<file path="config.mk">
export PLATFORM = ihp-sg13g2
export DESIGN_NAME = muldiv_seq
export DESIGN_NICKNAME = d
export VERILOG_FILES = /design/src/rtl/muldiv_seq.sv
export SDC_FILE = /design/constraint.sdc
export NUM_CORES = 1
export LEC_CHECK = 0
export BUFFER_PORTS_ARGS = -buffer_cell sg13g2_buf_2
export CORE_UTILIZATION = 40
export CTS_CLUSTER_SIZE = 8
export DETAILED_ROUTE_END_ITERATION = 6
export GPL_TIMING_DRIVEN = 1
export PLACE_DENSITY = 0.6
export RECOVER_POWER = 50
export SLEW_MARGIN = 30
export SYNTH_ARGS = -nofsm -noshare
export SYNTH_HDL_FRONTEND = slang
export SYNTH_SLANG_ARGS = --single-unit
</file>
<file path="constraint.sdc">
create_clock -name clk -period 7.4 [get_ports clk]
set_input_delay 0.37 -clock clk [delete_from_list [all_inputs] [get_ports clk]]
set_output_delay 0.37 -clock clk [all_outputs]
set_load 0.05 [all_outputs]
</file>
<file path="src/rtl/muldiv_seq.sv">
// muldiv_seq: iterative MULT/MULTU/DIV/DIVU sequencer that owns HI/LO and stalls execute while busy.
// Optional `MULDIV_EARLY_OUT_EN: multiply leaves CALC once the remaining multiplier bits are zero.
module muldiv_seq #(
   parameter int DATA_W = 32,
   parameter int CNT_W  = 6
) (
   input  logic              clk,
   input  logic              rst_n,
   input  logic              start_i,
   input  logic [5:0]        funct_i,
   input  logic [DATA_W-1:0] rs_data_i,
   input  logic [DATA_W-1:0] rt_data_i,
   input  logic              flush_i,
   output logic              stall_o,
   output logic              busy_o,
   output logic [DATA_W-1:0] rd_data_o,
   output logic [DATA_W-1:0] hi_o,
   output logic [DATA_W-1:0] lo_o
);

   localparam logic [5:0] F_MFHI  = 6'h10;
   localparam logic [5:0] F_MTHI  = 6'h11;
   localparam logic [5:0] F_MFLO  = 6'h12;
   localparam logic [5:0] F_MTLO  = 6'h13;
   localparam logic [5:0] F_MULT  = 6'h18;
   localparam logic [5:0] F_MULTU = 6'h19;
   localparam logic [5:0] F_DIV   = 6'h1A;
   localparam logic [5:0] F_DIVU  = 6'h1B;

`ifdef MULDIV_EARLY_OUT_EN
   localparam logic EARLY_OUT = 1'b1;
`else
   localparam logic EARLY_OUT = 1'b0;
`endif

   typedef enum logic [1:0] {
      S_IDLE,
      S_CALC,
      S_FIX
   } state_t;

   state_t              r_state;
   state_t              w_state_next;
   logic [CNT_W-1:0]    r_cnt;
   logic [CNT_W-1:0]    w_cnt_next;
   logic [2*DATA_W-1:0] r_acc;
   logic [2*DATA_W-1:0] w_acc_next;
   logic [2*DATA_W-1:0] r_mcand;
   logic [2*DATA_W-1:0] w_mcand_next;
   logic [DATA_W-1:0]   r_mplier;
   logic [DATA_W-1:0]   w_mplier_next;
   logic [DATA_W-1:0]   r_hi;
   logic [DATA_W-1:0]   w_hi_next;
   logic [DATA_W-1:0]   r_lo;
   logic [DATA_W-1:0]   w_lo_next;
   logic                r_is_div;
   logic                w_is_div_next;
   logic                r_neg_a;
   logic                w_neg_a_next;
   logic                r_neg_b;
   logic                w_neg_b_next;

   // Decode of the requesting instruction
   logic              w_is_mul;
   logic              w_is_div;
   logic              w_is_md;
   logic              w_is_hilo;
   logic              w_signed;
   logic              w_rs_neg;
   logic              w_rt_neg;
   logic [DATA_W-1:0] w_rs_mag;
   logic [DATA_W-1:0] w_rt_mag;
   logic              w_idle;
   logic              w_accept;
   logic              w_write_en;

   assign w_is_mul   = (funct_i == F_MULT) || (funct_i == F_MULTU);
   assign w_is_div   = (funct_i == F_DIV)  || (funct_i == F_DIVU);
   assign w_is_md    = w_is_mul || w_is_div;
   assign w_is_hilo  = w_is_md || (funct_i == F_MFHI) || (funct_i == F_MTHI)
                       || (funct_i == F_MFLO) || (funct_i == F_MTLO);
   assign w_signed   = ~funct_i[0];
   assign w_rs_neg   = w_signed & rs_data_i[DATA_W-1];
   assign w_rt_neg   = w_signed & rt_data_i[DATA_W-1];
   assign w_rs_mag   = w_rs_neg ? -rs_data_i : rs_data_i;
   assign w_rt_mag   = w_rt_neg ? -rt_data_i : rt_data_i;
   assign w_idle     = (r_state == S_IDLE);
   assign w_write_en = w_idle & start_i & ~flush_i;
   assign w_accept   = w_write_en & w_is_md;

   // Restoring divide keeps {remainder, dividend/quotient} in r_acc; divisor sits in r_mcand low half
   logic [DATA_W:0]     w_div_shift;
   logic [DATA_W:0]     w_div_diff;
   logic                w_div_fits;
   logic [2*DATA_W-1:0] w_div_acc;

   assign w_div_shift = r_acc[2*DATA_W-1:DATA_W-1];
   assign w_div_diff  = w_div_shift - {1'b0, r_mcand[DATA_W-1:0]};
   assign w_div_fits  = ~w_div_diff[DATA_W];
   assign w_div_acc   = {(w_div_fits ? w_div_diff[DATA_W-1:0] : w_div_shift[DATA_W-1:0]),
                         r_acc[DATA_W-2:0], w_div_fits};

   logic [2*DATA_W-1:0] w_mul_acc;
   logic [DATA_W-1:0]   w_mplier_shr;

   assign w_mul_acc    = r_mplier[0] ? (r_acc + r_mcand) : r_acc;
   assign w_mplier_shr = r_mplier >> 1;

   logic [2*DATA_W-1:0] w_prod_fix;
   logic [DATA_W-1:0]   w_quo_fix;
   logic [DATA_W-1:0]   w_rem_fix;

   assign w_prod_fix = r_neg_a ? -r_acc : r_acc;
   assign w_quo_fix  = r_neg_a ? -r_acc[DATA_W-1:0] : r_acc[DATA_W-1:0];
   assign w_rem_fix  = r_neg_b ? -r_acc[2*DATA_W-1:DATA_W] : r_acc[2*DATA_W-1:DATA_W];

   always_ff @(posedge clk or negedge rst_n) begin
      if (!rst_n) begin
         r_state <= S_IDLE;
      end else begin
         r_state <= w_state_next;
      end
   end

   always_comb begin
      w_state_next  = r_state;
      w_cnt_next    = r_cnt;
      w_acc_next    = r_acc;
      w_mcand_next  = r_mcand;
      w_mplier_next = r_mplier;
      w_hi_next     = r_hi;
      w_lo_next     = r_lo;
      w_is_div_next = r_is_div;
      w_neg_a_next  = r_neg_a;
      w_neg_b_next  = r_neg_b;
      case (r_state)
         S_IDLE: begin
            if (w_accept) begin
               w_is_div_next = w_is_div;
               if (w_is_div && (rt_data_i == '0)) begin
                  // Divide by zero: result is staged directly, FIX just writes it out unsigned
                  w_acc_next   = {rs_data_i, {DATA_W{1'b1}}};
                  w_neg_a_next = 1'b0;
                  w_neg_b_next = 1'b0;
                  w_state_next = S_FIX;
               end else begin
                  w_cnt_next    = CNT_W'(DATA_W - 1);
                  w_acc_next    = w_is_div ? {{DATA_W{1'b0}}, w_rs_mag} : '0;
                  w_mcand_next  = {{DATA_W{1'b0}}, (w_is_div ? w_rt_mag : w_rs_mag)};
                  w_mplier_next = w_rt_mag;
                  w_neg_a_next  = w_rs_neg ^ w_rt_neg;
                  w_neg_b_next  = w_rs_neg;
                  w_state_next  = S_CALC;
               end
            end else if (w_write_en && (funct_i == F_MTHI)) begin
               w_hi_next = rs_data_i;
            end else if (w_write_en && (funct_i == F_MTLO)) begin
               w_lo_next = rs_data_i;
            end
         end
         S_CALC: begin
            w_cnt_next = r_cnt - CNT_W'(1);
            if (r_is_div) begin
               w_acc_next = w_div_acc;
            end else begin
               w_acc_next    = w_mul_acc;
               w_mcand_next  = r_mcand << 1;
               w_mplier_next = w_mplier_shr;
            end
            if ((r_cnt == '0) || (EARLY_OUT && !r_is_div && (w_mplier_shr == '0))) begin
               w_state_next = S_FIX;
            end
         end
         S_FIX: begin
            if (r_is_div) begin
               w_hi_next = w_rem_fix;
               w_lo_next = w_quo_fix;
            end else begin
               w_hi_next = w_prod_fix[2*DATA_W-1:DATA_W];
               w_lo_next = w_prod_fix[DATA_W-1:0];
            end
            w_state_next = S_IDLE;
         end
         default: begin
            w_state_next = S_IDLE;
         end
      endcase
      // Flush abandons work but never cancels the HI/LO write of the FIX-exit edge
      if (flush_i) begin
         w_state_next = S_IDLE;
      end
   end

   always_ff @(posedge clk or negedge rst_n) begin
      if (!rst_n) begin
         r_cnt    <= '0;
         r_acc    <= '0;
         r_mcand  <= '0;
         r_mplier <= '0;
         r_hi     <= '0;
         r_lo     <= '0;
         r_is_div <= 1'b0;
         r_neg_a  <= 1'b0;
         r_neg_b  <= 1'b0;
      end else begin
         r_cnt    <= w_cnt_next;
         r_acc    <= w_acc_next;
         r_mcand  <= w_mcand_next;
         r_mplier <= w_mplier_next;
         r_hi     <= w_hi_next;
         r_lo     <= w_lo_next;
         r_is_div <= w_is_div_next;
         r_neg_a  <= w_neg_a_next;
         r_neg_b  <= w_neg_b_next;
      end
   end

   assign busy_o    = ~w_idle;
   assign stall_o   = busy_o & start_i & w_is_hilo;
   assign rd_data_o = (funct_i == F_MFHI) ? r_hi : r_lo;
   assign hi_o      = r_hi;
   assign lo_o      = r_lo;

endmodule

</file>
# Word-level counts from Yosys, hierarchy flattened
# Cells that the tools add are included.
totals:
  ff_bits: 235
  output_inout_bits: 98
classes:
  add_sub_neg: 8
  eq_ne: 20
  muxes: 41
  n_bitwise: 12
  reduce_logical: 22
ops:
  columns: ["op", "count"]
  rows:
  - ["$mux W32", 18]
  - ["$mux W64", 8]
  - ["$pmux W64 S2", 2]
  - ["$pmux W32 S2", 3]
  - ["$neg A32 Y32", 4]
  - ["$add A64 B64 Y64", 1]
  - ["$neg A64 Y64", 1]
  - ["$eq A6 B5 Y1 const B", 8]
  - ["$sub A33 B32 Y33", 1]
  - ["$logic_not A32 Y1", 1]
  - ["$mux W6", 2]
  - ["$pmux W6 S2", 1]
  - ["$reduce_and A3 Y1", 3]
  - ["$mux W2", 4]
  - ["$ne A2 B2 Y1 const B", 4]
  - ["$reduce_and A4 Y1", 2]
  - ["$and A1 B1 Y1", 7]
  - ["$logic_or A1 B1 Y1", 7]
  - ["$logic_not A6 Y1", 1]
  - ["$ne A2 B1 Y1 const B", 3]
  - ["$ne A3 B3 Y1 const B", 2]
  - ["$sub A6 B1 Y6 const B", 1]
  - ["$not A1 Y1", 4]
  - ["$pmux W2 S2", 1]
  - ["other kinds (9)", 14]

# Longest topological paths before layout
# Gate-level depths: netlist of the first run.
depth:
  word_depth: 8
  mapped_depth: 26
  ltp_nobuf: 15

# Worst setup path before layout of the first run
# OpenSTA, ideal clock, no wires.
synth_path:
  kind: "input -> register"
  start: "in rt_data_i[1]"
  end: "reg r_mcand[16]"
  setup_ns: 0.127
  t_arrival_ns: 2.807
  setup_slack_ns: 4.466
  path_stages: 26
  cell_sequence: "buf_4 nor4_2 and4_1 buf_2 nand4_1 buf_2 or4_1 buf_2 nor4_2 nand2b_1 or2_1 buf_2 or4_1 buf_4 or2_1 buf_4 nand2_1 a21o_1 buf_4 inv_2 nand2_1 buf_4 buf_8 buf_4 nand2_1 o21ai_1"
synth_via:
  elab_chain_cells: 6
  word_cells_on_any_way: 10
  classes_between: "add/sub (1); eq/ne (1); mux (5); reduce/logical (3)"
synth_rtl:
  columns: ["element", "line", "text"]
  rows:
  - ["start: declaration", "12", "input logic [DATA_W-1:0] rt_data_i,"]
  - ["$neg A32 Y32", "86", "assign w_rt_mag = w_rt_neg ? -rt_data_i : rt_data_i;"]
  - ["$mux W32", "86", null]
  - ["$mux W32", "149", "w_mcand_next = {{DATA_W{1'b0}}, (w_is_div ? w_rt_mag : w_rs_mag)};"]
  - ["$mux W64", "140", "if (w_is_div && (rt_data_i == '0)) begin"]
  - ["$mux W64", "138", "if (w_accept) begin"]
  - ["$pmux W64 S2", "136", "case (r_state)"]
  - ["end signal: assignment", "208", "r_mcand <= w_mcand_next;"]
  - ["end: declaration", "48", "logic [2*DATA_W-1:0] r_mcand;"]
# Parallel ways exist; a longest one is shown, timed or not. The select of a mux whose other input is x is not followed.
# A chain may end at the register's enable or synchronous reset.

# Worst setup path after layout of the first run
layout_path:
  start: "in rt_data_i[0]"
  end: "reg r_mcand[37]"
layout_via:
  elab_chain_cells: 4
layout_rtl:
  columns: ["element", "line"]
  rows:
  - ["$logic_not A32 Y1", "140"]
  - ["$logic_and A1 B1 Y1", "140"]
  - ["$ne A2 B2 Y1 (no line)", null]
  - ["$reduce_and A4 Y1 (no line)", null]
# No other way between the ends.

==> results of run 1 <==
[synth_stat cells]
library cell	number
o21ai_1	405
buf_1	337
nand2_1	334
a21oi_1	326
nor2_1	281
dfrbpq_1	235
xnor2_1	197
inv_1	151
xor2_1	89
a22oi_1	88
nor3_1	79
mux2_1	70
a221oi_1	66
nand3_1	64
a21o_1	52
nor2b_1	50
nand2b_1	38
and2_1	37
buf_2	36
or2_1	31
buf_4	28
nor4_1	24
and3_1	21
nand4_1	18
nand3b_1	11
or3_1	11
or4_1	11
and4_1	9
nor4_2	7
buf_8	6
inv_2	1
nor2b_2	1
[cells by family (layout without fill, tap and decap cells)]
group,Yosys count,after routing,share of synthesized area
compound gates,937,937,0.2365
xor+xnor,286,286,0.1067
buf+inv,559,693,0.1066
flops,235,235,0.2958
mux,70,70,0.03263
simple gates,1027,1027,0.2218
[area by class of cell]
| class | count | area, µm² | area share |
|---|---|---|---|
| multi-input cells | 2320 | 23260 | 0.5630 |
| flip-flops and latches | 235 | 11510 | 0.2786 |
| repair buffers | 499 | 3810 | 0.09221 |
| clock buffers | 42 | 1905 | 0.04611 |
| inverters | 152 | 829.2 | 0.02007 |
[how the worst min path moves through the flow]
stage / to / cells past startpoint / slack (ns) / from
6_report: r_mplier[5]$_DFFE_PN0P_ / 2 / 0.28 / r_mplier[5]$_DFFE_PN0P_
4_1_cts: r_mplier[10]$_DFFE_PN0P_ / 2 / 0.28 / r_mplier[10]$_DFFE_PN0P_
5_1_grt: r_state[0]$_DFFE_PN0P_ / 3 / 0.30 / flush_i
3_5_place_dp: r_mplier[10]$_DFFE_PN0P_ / 2 / 0.28 / r_mplier[10]$_DFFE_PN0P_
2_1_floorplan: r_cnt[2]$_DFFE_PN0P_ / 1 / 0.26 / r_cnt[2]$_DFFE_PN0P_
3_3_place_gp: r_cnt[2]$_DFFE_PN0P_ / 1 / 0.27 / r_cnt[2]$_DFFE_PN0P_
[routing by layer]
layer / routed length [µm] / vias to the layer above / part of all wire / track usage
Metal2: 47160 / 10245 / 0.45 / 0.2436
Metal1: - / 10933 / - / -
Metal4: 4034 / 17 / 0.038 / 0.001400
Metal3: 53620 / 722 / 0.51 / 0.2023
Metal5: 228 / - / 0.0022 / 0.0003105
[power by group through the flow]
stage               registers, W  logic [W]  clock network (W)
floorplan                0.00212    0.00143                  0
global placement         0.00220    0.00176                  0
detailed placement       0.00221    0.00180                  0
CTS                      0.00219    0.00181            0.00126
global route             0.00222    0.00200            0.00131
finish                   0.00220    0.00183            0.00126
[per-stage QoR]
stage / area, µm² / setup WS, ns / total power [W] / hold slack, ns / util
2_1_floorplan: 38930 / 4.466 / 0.003556 / 0.2599 / -
3_3_place_gp: 39540 / 3.610 / 0.003958 / 0.2710 / 0.4095
3_5_place_dp: 39540 / 3.516 / 0.004004 / 0.2771 / 0.4095
4_1_cts: 41440 / 3.790 / 0.005262 / 0.2838 / 0.4292
5_1_grt: 41320 / 3.500 / 0.005536 / 0.2962 / 0.4279
6_report: 41320 / 3.729 / 0.005284 / 0.2825 / 0.4279
[state kept, by name (all words and copies together), names as in the netlist]
register / count
r_acc: 64
lo_o: 32
hi_o: 32
r_neg_b: 1
r_neg_a: 1
r_mcand: 64
r_is_div: 1
r_mplier: 32
r_state: 2
r_cnt: 6
[worst max-delay path, delay by kind of cell]
family,cells,cell delay (ns)
AND/OR/NAND/NOR,11,1.94
buffers and inverters,7,1.17
AO/OA/AOI/OAI,2,0.34
==> metrics.csv, run 1 <==
metric;value;unit
status;completed;
Netlist Area Pre-Place;0.03893;mm²
post-cts sizing count;0;
Post-CTS Setup Bufs;0;
Synth area leaders;dfrbpq_1 30%, o21ai_1 9.4%, a21oi_1 7.6%;
crit path from;rt_data_i[0];
final setup violation count;0;
core area;0.09656;mm²
Cells after Synth;3114;
share of layout cells above drive strength 1;0.04772;
Comb pwr share;0.345;
DP HPWL;86640;µm
worst r2r src;r_acc[3]$_DFFE_PN0P_;
Tightest Hold Check Type;reg -> reg;
hold_buf cts;0;
Least-Margin Pin Slew;1.422;ns
largest net degree at the start of global routing;9;
Final nets;3321;
Critical Path Sink Type;flop;
Die W;347.0;µm
max-fanout violation count;0;
router iterations before antenna repair;5;
Largest stage delay, worst path;0.31;ns
Worst Path Arrival;3.83;ns
Peak VDD IR;0.003077;V
H-Tree Depth;3;
vias in the first global route;21330;
Yosys reg bits;235;
DR vias/cell;6.748;
Tmin final;3.671;ns
r2r setup slk;3.74;ns
PwrDens;127.9;mW/mm²
Max-Cap Viols;0;
Setup crit end;r_mcand[37]$_DFFE_PN0P_;
post-route DRC violation count;0;
Die Y;347.0;µm
Ports;172;
Clock Path Buffers;3;
Pleak;3614;nW
Final ANT Viol Nets;0;
Area growth syn-to-layout;6.153;%
total negative setup slack;0;ns
Max Slew Vio Count;0;
DR WL/cell;32.34;µm
Synth area leader;dfrbpq_1;
FF-to-FF path depth;15;
part of the power in registers;0.416;
Initial Util;0.4031;
most common cell after layout, fill and taps aside;o21ai_1;
total grt overflow;0;
diodes inserted;0;
std cell rows;82;
Final Non-Filler Cells;3248;
Max Freq;272.4;MHz
WP data required;7.55;ns
DIE AREA;0.1204;mm²
All-Layer GR Usage;0.1112;
via count;21917;
# fillers;6168;
TritonCTS buffer count;39;
Critical R2R Capture;hi_o[30]$_DFFE_PN0P_;
syn nets;3188;
RSZ-0062 raised after global routing;no;
library cells used by synthesis;32;
initial antenna violation count;0;
Tap Cells;0;
most frequent cells in the layout;405 x o21ai_1, 395 x buf_1, 334 x nand2_1, 326 x a21oi_1, 281 x nor2_1;
Sinks on Clock Net;235;
critical path's slowest cell;or4_1;
Mapped Avg Cell Area;12.50;µm²
CP Class;in -> reg;
CP Launch Type;input port;
root buf cell;buf_16;
clock skew;0.01047;ns
final worst path period share;0.4961;
first-pass GRT wire length;156900;µm
Net Switching;0.001778;W
clk slew on worst S/H paths;0.03;ns
Critical Path, Cell by Cell;buf_2, nor4_2, and4_1, nand4_1, or4_1, nor4_2, nand2b_1, or2_1, or4_1, or2_1, nand2_1, a21o_1, inv_2, nand2_1, buf_1, buf_1, buf_1, buf_1, a22oi_1, inv_1;
headroom to the max-slew limit;0.4330;
1st-iter DRT viols;1546;
Switching Fraction;0.3366;
register area share after synthesis;0.2958;
CP dominant cell by count;buf_1;
Internal;0.003502;W
final hold violation count;0;
share of the synthesized area in the top cell type;0.2958;
CTS tree;done;
Clk pwr share;0.239;
RePlAce Congestion;0.5314;
Critical Path Fanout Max;8;
final WL;105000;µm
worst skew pair latency;0.28;ns
placed cell count;3206;
Ys Warns;1;
PortBufs;171;
Power figures use the tool's default switching activity.
==> inputs of run 2 (changes only) <==
Clock period 7.4 ns to 3.8 ns, I/O delays scaled along.
==> run 2 against run 1 <==
Final area grew 0.73%. Sequential share of layout area shrank 0.20 points. Combinational power up 97%. First-iteration DRC count fell by 5.9%. Total power rose by 96%. Largest power group unchanged.
==> metrics.csv, run 2 (synthesis results as in run 1) <==
metric;value;unit;change
clock skew;0.009282;ns;-0.001192 ns
root buf cell;buf_16;;
DIE AREA;0.1204;mm²;unchanged
Sinks on Clock Net;235;;unchanged
CP Launch Type;flop;;
Least-Margin Pin Slew;0.8165;ns;-0.6053 ns
PwrDens;248.6;mW/mm²;+94%
Largest stage delay, worst path;0.34;ns;+0.03 ns
CP Class;reg -> reg;;
fin util;0.4311;;+0.003138
Worst Path Arrival;3.40;ns;-0.43 ns
Critical Path Sink Type;flop;;
Peak VDD IR;0.01542;V;+400%
Final nets;3352;;+0.93%
Final Non-Filler Cells;3279;;+0.95%
r2r setup slk;0.53;ns;-3.21 ns
final WL;105800;µm;+0.73%
router iterations before antenna repair;5;;unchanged
initial antenna violation count;0;;unchanged
Max-Cap Viols;0;;unchanged
most common cell after layout, fill and taps aside;buf_1;;
Post-CTS Setup Bufs;0;;unchanged
Die Y;347.0;µm;unchanged
Max Slew Vio Count;0;;unchanged
final hold violation count;0;;unchanged
Area growth syn-to-layout;6.931;%;
final setup violation count;0;;unchanged
Final WS setup;0.5326;ns;-3.196 ns
TritonCTS buffer count;39;;unchanged
critical path's slowest cell;dfrbpq_1;;
Critical Path, Cell by Cell;nand2_1, a221oi_1, nand4_1, and3_1, nor4_1, buf_1, o21ai_1, a221oi_1, buf_1, o21ai_1, a21oi_1, a21o_1, a22oi_1, or3_1, and4_1, nor4_1;;
DR vias/cell;6.728;;-0.29%
Die W;347.0;µm;unchanged
Pleak;3608;nW;-0.19%
Ports;172;;unchanged
headroom to the max-slew limit;0.6744;;+0.2414
vias in the first global route;21195;;-0.63%
post-cts sizing count;0;;unchanged
Tmin final;3.267;ns;
DP Worst Slack;0.3838;ns;-3.132 ns
RSZ-0062 raised after global routing;no;;
clk slew on worst S/H paths;0.03;ns;about the same
max-fanout violation count;0;;unchanged
share of layout cells above drive strength 1;0.05215;;+0.004428
DR WL/cell;32.27;µm;-0.22%
diodes inserted;0;;unchanged
final worst path period share;0.8598;;
first-pass GRT wire length;156200;µm;-0.47%
worst skew pair latency;0.28;ns;about the same
DP HPWL;87220;µm;+0.66%
Tightest Hold Check Type;in -> reg;;
total negative setup slack;0;ns;unchanged
Tap Cells;0;;unchanged
Max Freq;306.1;MHz;
Final ANT Viol Nets;0;;unchanged
WP data required;3.93;ns;-3.62 ns
1st-iter DRT viols;1455;;-5.9%
core area;0.09656;mm²;unchanged
RePlAce Congestion;0.5265;;-0.92%
Top Registers;r_acc x64, r_mcand x64;;
CTS tree;done;;
most frequent cells in the layout;410 x buf_1, 405 x o21ai_1, 334 x nand2_1, 326 x a21oi_1, 281 x nor2_1;;
H-Tree Depth;3;;unchanged
status;completed;;
PortBufs;171;;unchanged
post-route DRC violation count;0;;unchanged
hold_buf cts;0;;unchanged
Clock Path Buffers;3;;unchanged
All-Layer GR Usage;0.1113;;about the same
via count;22061;;+0.66%
hold_ws;0.1687;ns;-0.1138 ns
total grt overflow;0;;unchanged
Initial Util;0.4031;;unchanged
placed cell count;3237;;+0.97%
std cell rows;82;;unchanged
largest net degree at the start of global routing;9;;unchanged
Critical Path Fanout Max;8;;unchanged
[run 2: cell count changes in the layout (fill, tap and decap cells not counted)]
cell | previous run | this run
buf_1 | 395 | 410
buf_2 | 104 | 116
buf_8 | 0 | 3
buf_4 | 0 | 1
[run 2: final cells by class]
cell class	count	area (µm²)
clock buffer	42	1905
inverter	152	829.2
timing repair buffer	530	4113
fill	6143	54930
multi-input combinational	2320	23260
sequential	235	11510
[run 2: per-layer routing]
layer   vias to the layer above  wire [µm]  global-route usage
Metal3                      726      53870              0.2016
Metal5                        -        483            0.001552
Metal1                    10995          -                   -
Metal4                       19       4510            0.002731
Metal2                    10321      46940              0.2419
[run 2: final timing paths]
kind	start	end	depth (start not counted)
worst max-delay path	r_mcand[6]$_DFFE_PN0P_	r_acc[61]$_DFFE_PN0P_	16
worst min-delay path	flush_i	r_state[0]$_DFFE_PN0P_	3
worst max register to register	r_mcand[6]$_DFFE_PN0P_	r_acc[61]$_DFFE_PN0P_	16
worst min register to register	r_acc[8]$_DFFE_PN0P_	r_acc[8]$_DFFE_PN0P_	2
max in group asynchronous	rst_n	r_mcand[55]$_DFFE_PN0P_	5
min in group asynchronous	rst_n	r_acc[19]$_DFFE_PN0P_	1
[run 2: critical path: cells and delay by family (launching register included)]
| kind | cells | cell delay [ns] |
|---|---|---|
| simple gates | 7 | 1.39 |
| buf+inv | 2 | 0.31 |
| compound gates | 7 | 1.08 |
| flops | 1 | 0.34 |
[run 2: stage by stage]
step	area [µm²]	power, W
finish	41620	0.01035
global route	41620	0.01081
CTS	41740	0.01030
detailed placement	39840	0.007846
global placement	39830	0.007748
floorplan	38930	0.006925
[run 2: power breakdown]
group / internal (W) / switching, W
clock: 0.00161 / 0.000842
sequential: 0.00392 / 0.000370
combinational: 0.00133 / 0.00227
==> inputs of run 3 (changes only) <==
Settings changed: CORE_MARGIN set to 22, CORE_UTILIZATION 40 to 60, HOLD_SLACK_MARGIN set to 0.12, PLACE_DENSITY 0.6 to 0.83.
==> run 3 against run 2 <==
Sequential cell count unchanged. Critical endpoint unchanged. Setup slack lost 0.050 ns. Die area decreased by 26%. Largest cell class unchanged. Final area down 0.65%. Critical path type unchanged. Routed wire length decreased by 4.8%. Non-clock buffer count is 8 lower.
==> metrics.csv, run 3 (synthesis results as in run 1) <==
metric;value;unit;change
max-fanout violation count;0;;unchanged
Die Y;298.7;µm;-14%
core area;0.06443;mm²;-33%
Die W;298.7;µm;-14%
total negative setup slack;0;ns;unchanged
Critical Path Fanout Max;6;;-2
worst r2r src;r_acc[5]$_DFFE_PN0P_;;
most frequent cells in the layout;406 x buf_1, 405 x o21ai_1, 334 x nand2_1, 326 x a21oi_1, 281 x nor2_1;;
crit-path leading delay family;simple AND/OR/NAND/NOR gates;;
worst skew pair latency;0.30;ns;+0.02 ns
largest net degree at the start of global routing;9;;unchanged
Worst Path Arrival;3.45;ns;+0.05 ns
Clock Path Buffers;3;;unchanged
post-cts sizing count;0;;unchanged
Pleak;1663;nW;-54%
final hold violation count;0;;unchanged
Tightest Hold Check Type;in -> reg;;
All-Layer GR Usage;0.1427;;+0.03141
headroom to the max-slew limit;0.6985;;+0.02416
TritonCTS buffer count;39;;unchanged
Top Registers;r_acc x64, r_mcand x64;;
DR WL/cell;30.79;µm;-4.6%
initial antenna violation count;0;;unchanged
router iterations before antenna repair;5;;unchanged
critical path's slowest cell;nor4_1;;
Tmin final;3.317;ns;+0.04966 ns
root buf cell;buf_8;;
Peak VDD IR;0.006255;V;-59%
via count;23261;;+5.4%
Max Slew Vio Count;0;;unchanged
Max-Cap Viols;0;;unchanged
WL Metal4;8795;µm;+95%
CP Class;reg -> reg;;
clk slew on worst S/H paths;0.03;ns;about the same
status;completed;;
final instance area;0.04136;mm²;-0.65%
final setup violation count;0;;unchanged
# fillers;3391;;-45%
post-route DRC violation count;0;;unchanged
Tap Cells;0;;unchanged
WP buf/inv;1;;-1
clock skew;0.007389;ns;-0.001893 ns
Placed Area;0.03975;mm²;-0.21%
share of layout cells above drive strength 1;0.05075;;-0.001401
diodes inserted;0;;unchanged
H-Tree Depth;3;;unchanged
Sinks on Clock Net;235;;unchanged
Final nets;3344;;-0.24%
Final ANT Viol Nets;0;;unchanged
final worst path period share;0.8729;;+0.01307
PwrDens;243.9;mW/mm²;-1.9%
DIE AREA;0.08923;mm²;-26%
Post-CTS Setup Bufs;0;;unchanged
PortBufs;171;;unchanged
RePlAce Congestion;0.5535;;+5.1%
Area growth syn-to-layout;6.241;%;
Critical R2R Capture;r_acc[61]$_DFFE_PN0P_;;
Largest stage delay, worst path;0.33;ns;about the same
FF-to-FF path depth;15;;-1
Max Freq;301.5;MHz;-1.5%
std cell rows;67;;-18%
Hold Path End;r_mplier[0]$_DFFE_PN0P_;;
vias in the first global route;21276;;+0.38%
Metal3 Wirelength;47240;µm;-12%
Critical Path, Cell by Cell;buf_1, nor3_1, a221oi_1, nand4_1, and3_1, nor4_1, o21ai_1, a221oi_1, o21ai_1, a21oi_1, a21o_1, a22oi_1, or3_1, and4_1, nor4_1;;
1st-iter DRT viols;2087;;+43%
crit path from;r_acc[5]$_DFFE_PN0P_;;
Ports;172;;unchanged
hold_buf cts;1;;+1
CTS tree;done;;
DP HPWL;82030;µm;-5.9%
routed length on Metal2;44070;µm;-6.1%
most common cell after layout, fill and taps aside;buf_1;;
DR vias/cell;7.111;;+5.7%
number of cells on the worst hold path;3;;unchanged
total grt overflow;0;;unchanged
final WL;100700;µm;-4.8%
HP Start;rt_data_i[0];;
Critical Path Sink Type;flop;;
WP data required;3.93;ns;about the same
RSZ-0062 raised after global routing;no;;
Least-Margin Pin Slew;0.7559;ns;-0.06058 ns
r2r setup slk;0.48;ns;-0.05 ns
CP Launch Type;flop;;
first-pass GRT wire length;150800;µm;-3.4%
Initial Util;0.6042;;+0.2010
run 3: layer usage:
| layer | part of all wire | vias to the layer above | GRT usage |
|---|---|---|---|
| Metal5 | 0.0060 | - | 0.001191 |
| Metal4 | 0.087 | 44 | 0.009285 |
| Metal3 | 0.47 | 1515 | 0.2389 |
| Metal2 | 0.44 | 10730 | 0.3311 |
| Metal1 | - | 10972 | - |
run 3: worst max path at each step:
stage,end,slack [ns],cells past startpoint
5_1_grt,r_acc[34]$_DFFE_PN0P_,0.30,17
3_5_place_dp,r_mplier[14]$_DFFE_PN0P_,0.38,20
4_1_cts,r_acc[36]$_DFFE_PN0P_,0.58,17
6_report,r_acc[61]$_DFFE_PN0P_,0.48,15
3_3_place_gp,r_mcand[24]$_DFFE_PN0P_,0.54,19
2_1_floorplan,hi_o[30]$_DFFE_PN0P_,0.88,24
run 3: worst reg2reg max path: cells and delay by family (launching register included):
| family | cells | stage delay (ns) |
|---|---|---|
| simple gates | 7 | 1.39 |
| flops | 1 | 0.23 |
| buf+inv | 1 | 0.18 |
| compound gates | 7 | 1.34 |
run 3: where the power goes:
part | internal [W] | switching [W]
clock network | 0.00143 | 0.000788
registers | 0.00392 | 0.000372
logic | 0.00131 | 0.00227
run 3: cell type report:
type                    count  area [µm²]  area share
multi-input cells        2320       23260      0.5625
repair buffers            522        4041     0.09771
flip-flops and latches    235       11510      0.2784
inverters                 152       829.2     0.02005
clock buffers              42        1709     0.04133
run 3: stage by stage:
stage               hold slack [ns]  worst slack, ns  instances    util  power (W)
floorplan                    0.2599           0.8764       3114       -   0.006925
global placement             0.2726           0.5408       3227  0.6169   0.007632
detailed placement           0.2781           0.3840       3228  0.6170   0.007771
CTS                          0.1220           0.5818       3271  0.6438   0.009978
global route                 0.1257           0.2996       3271  0.6419    0.01049
finish                       0.1563           0.4829       3271  0.6419    0.01009
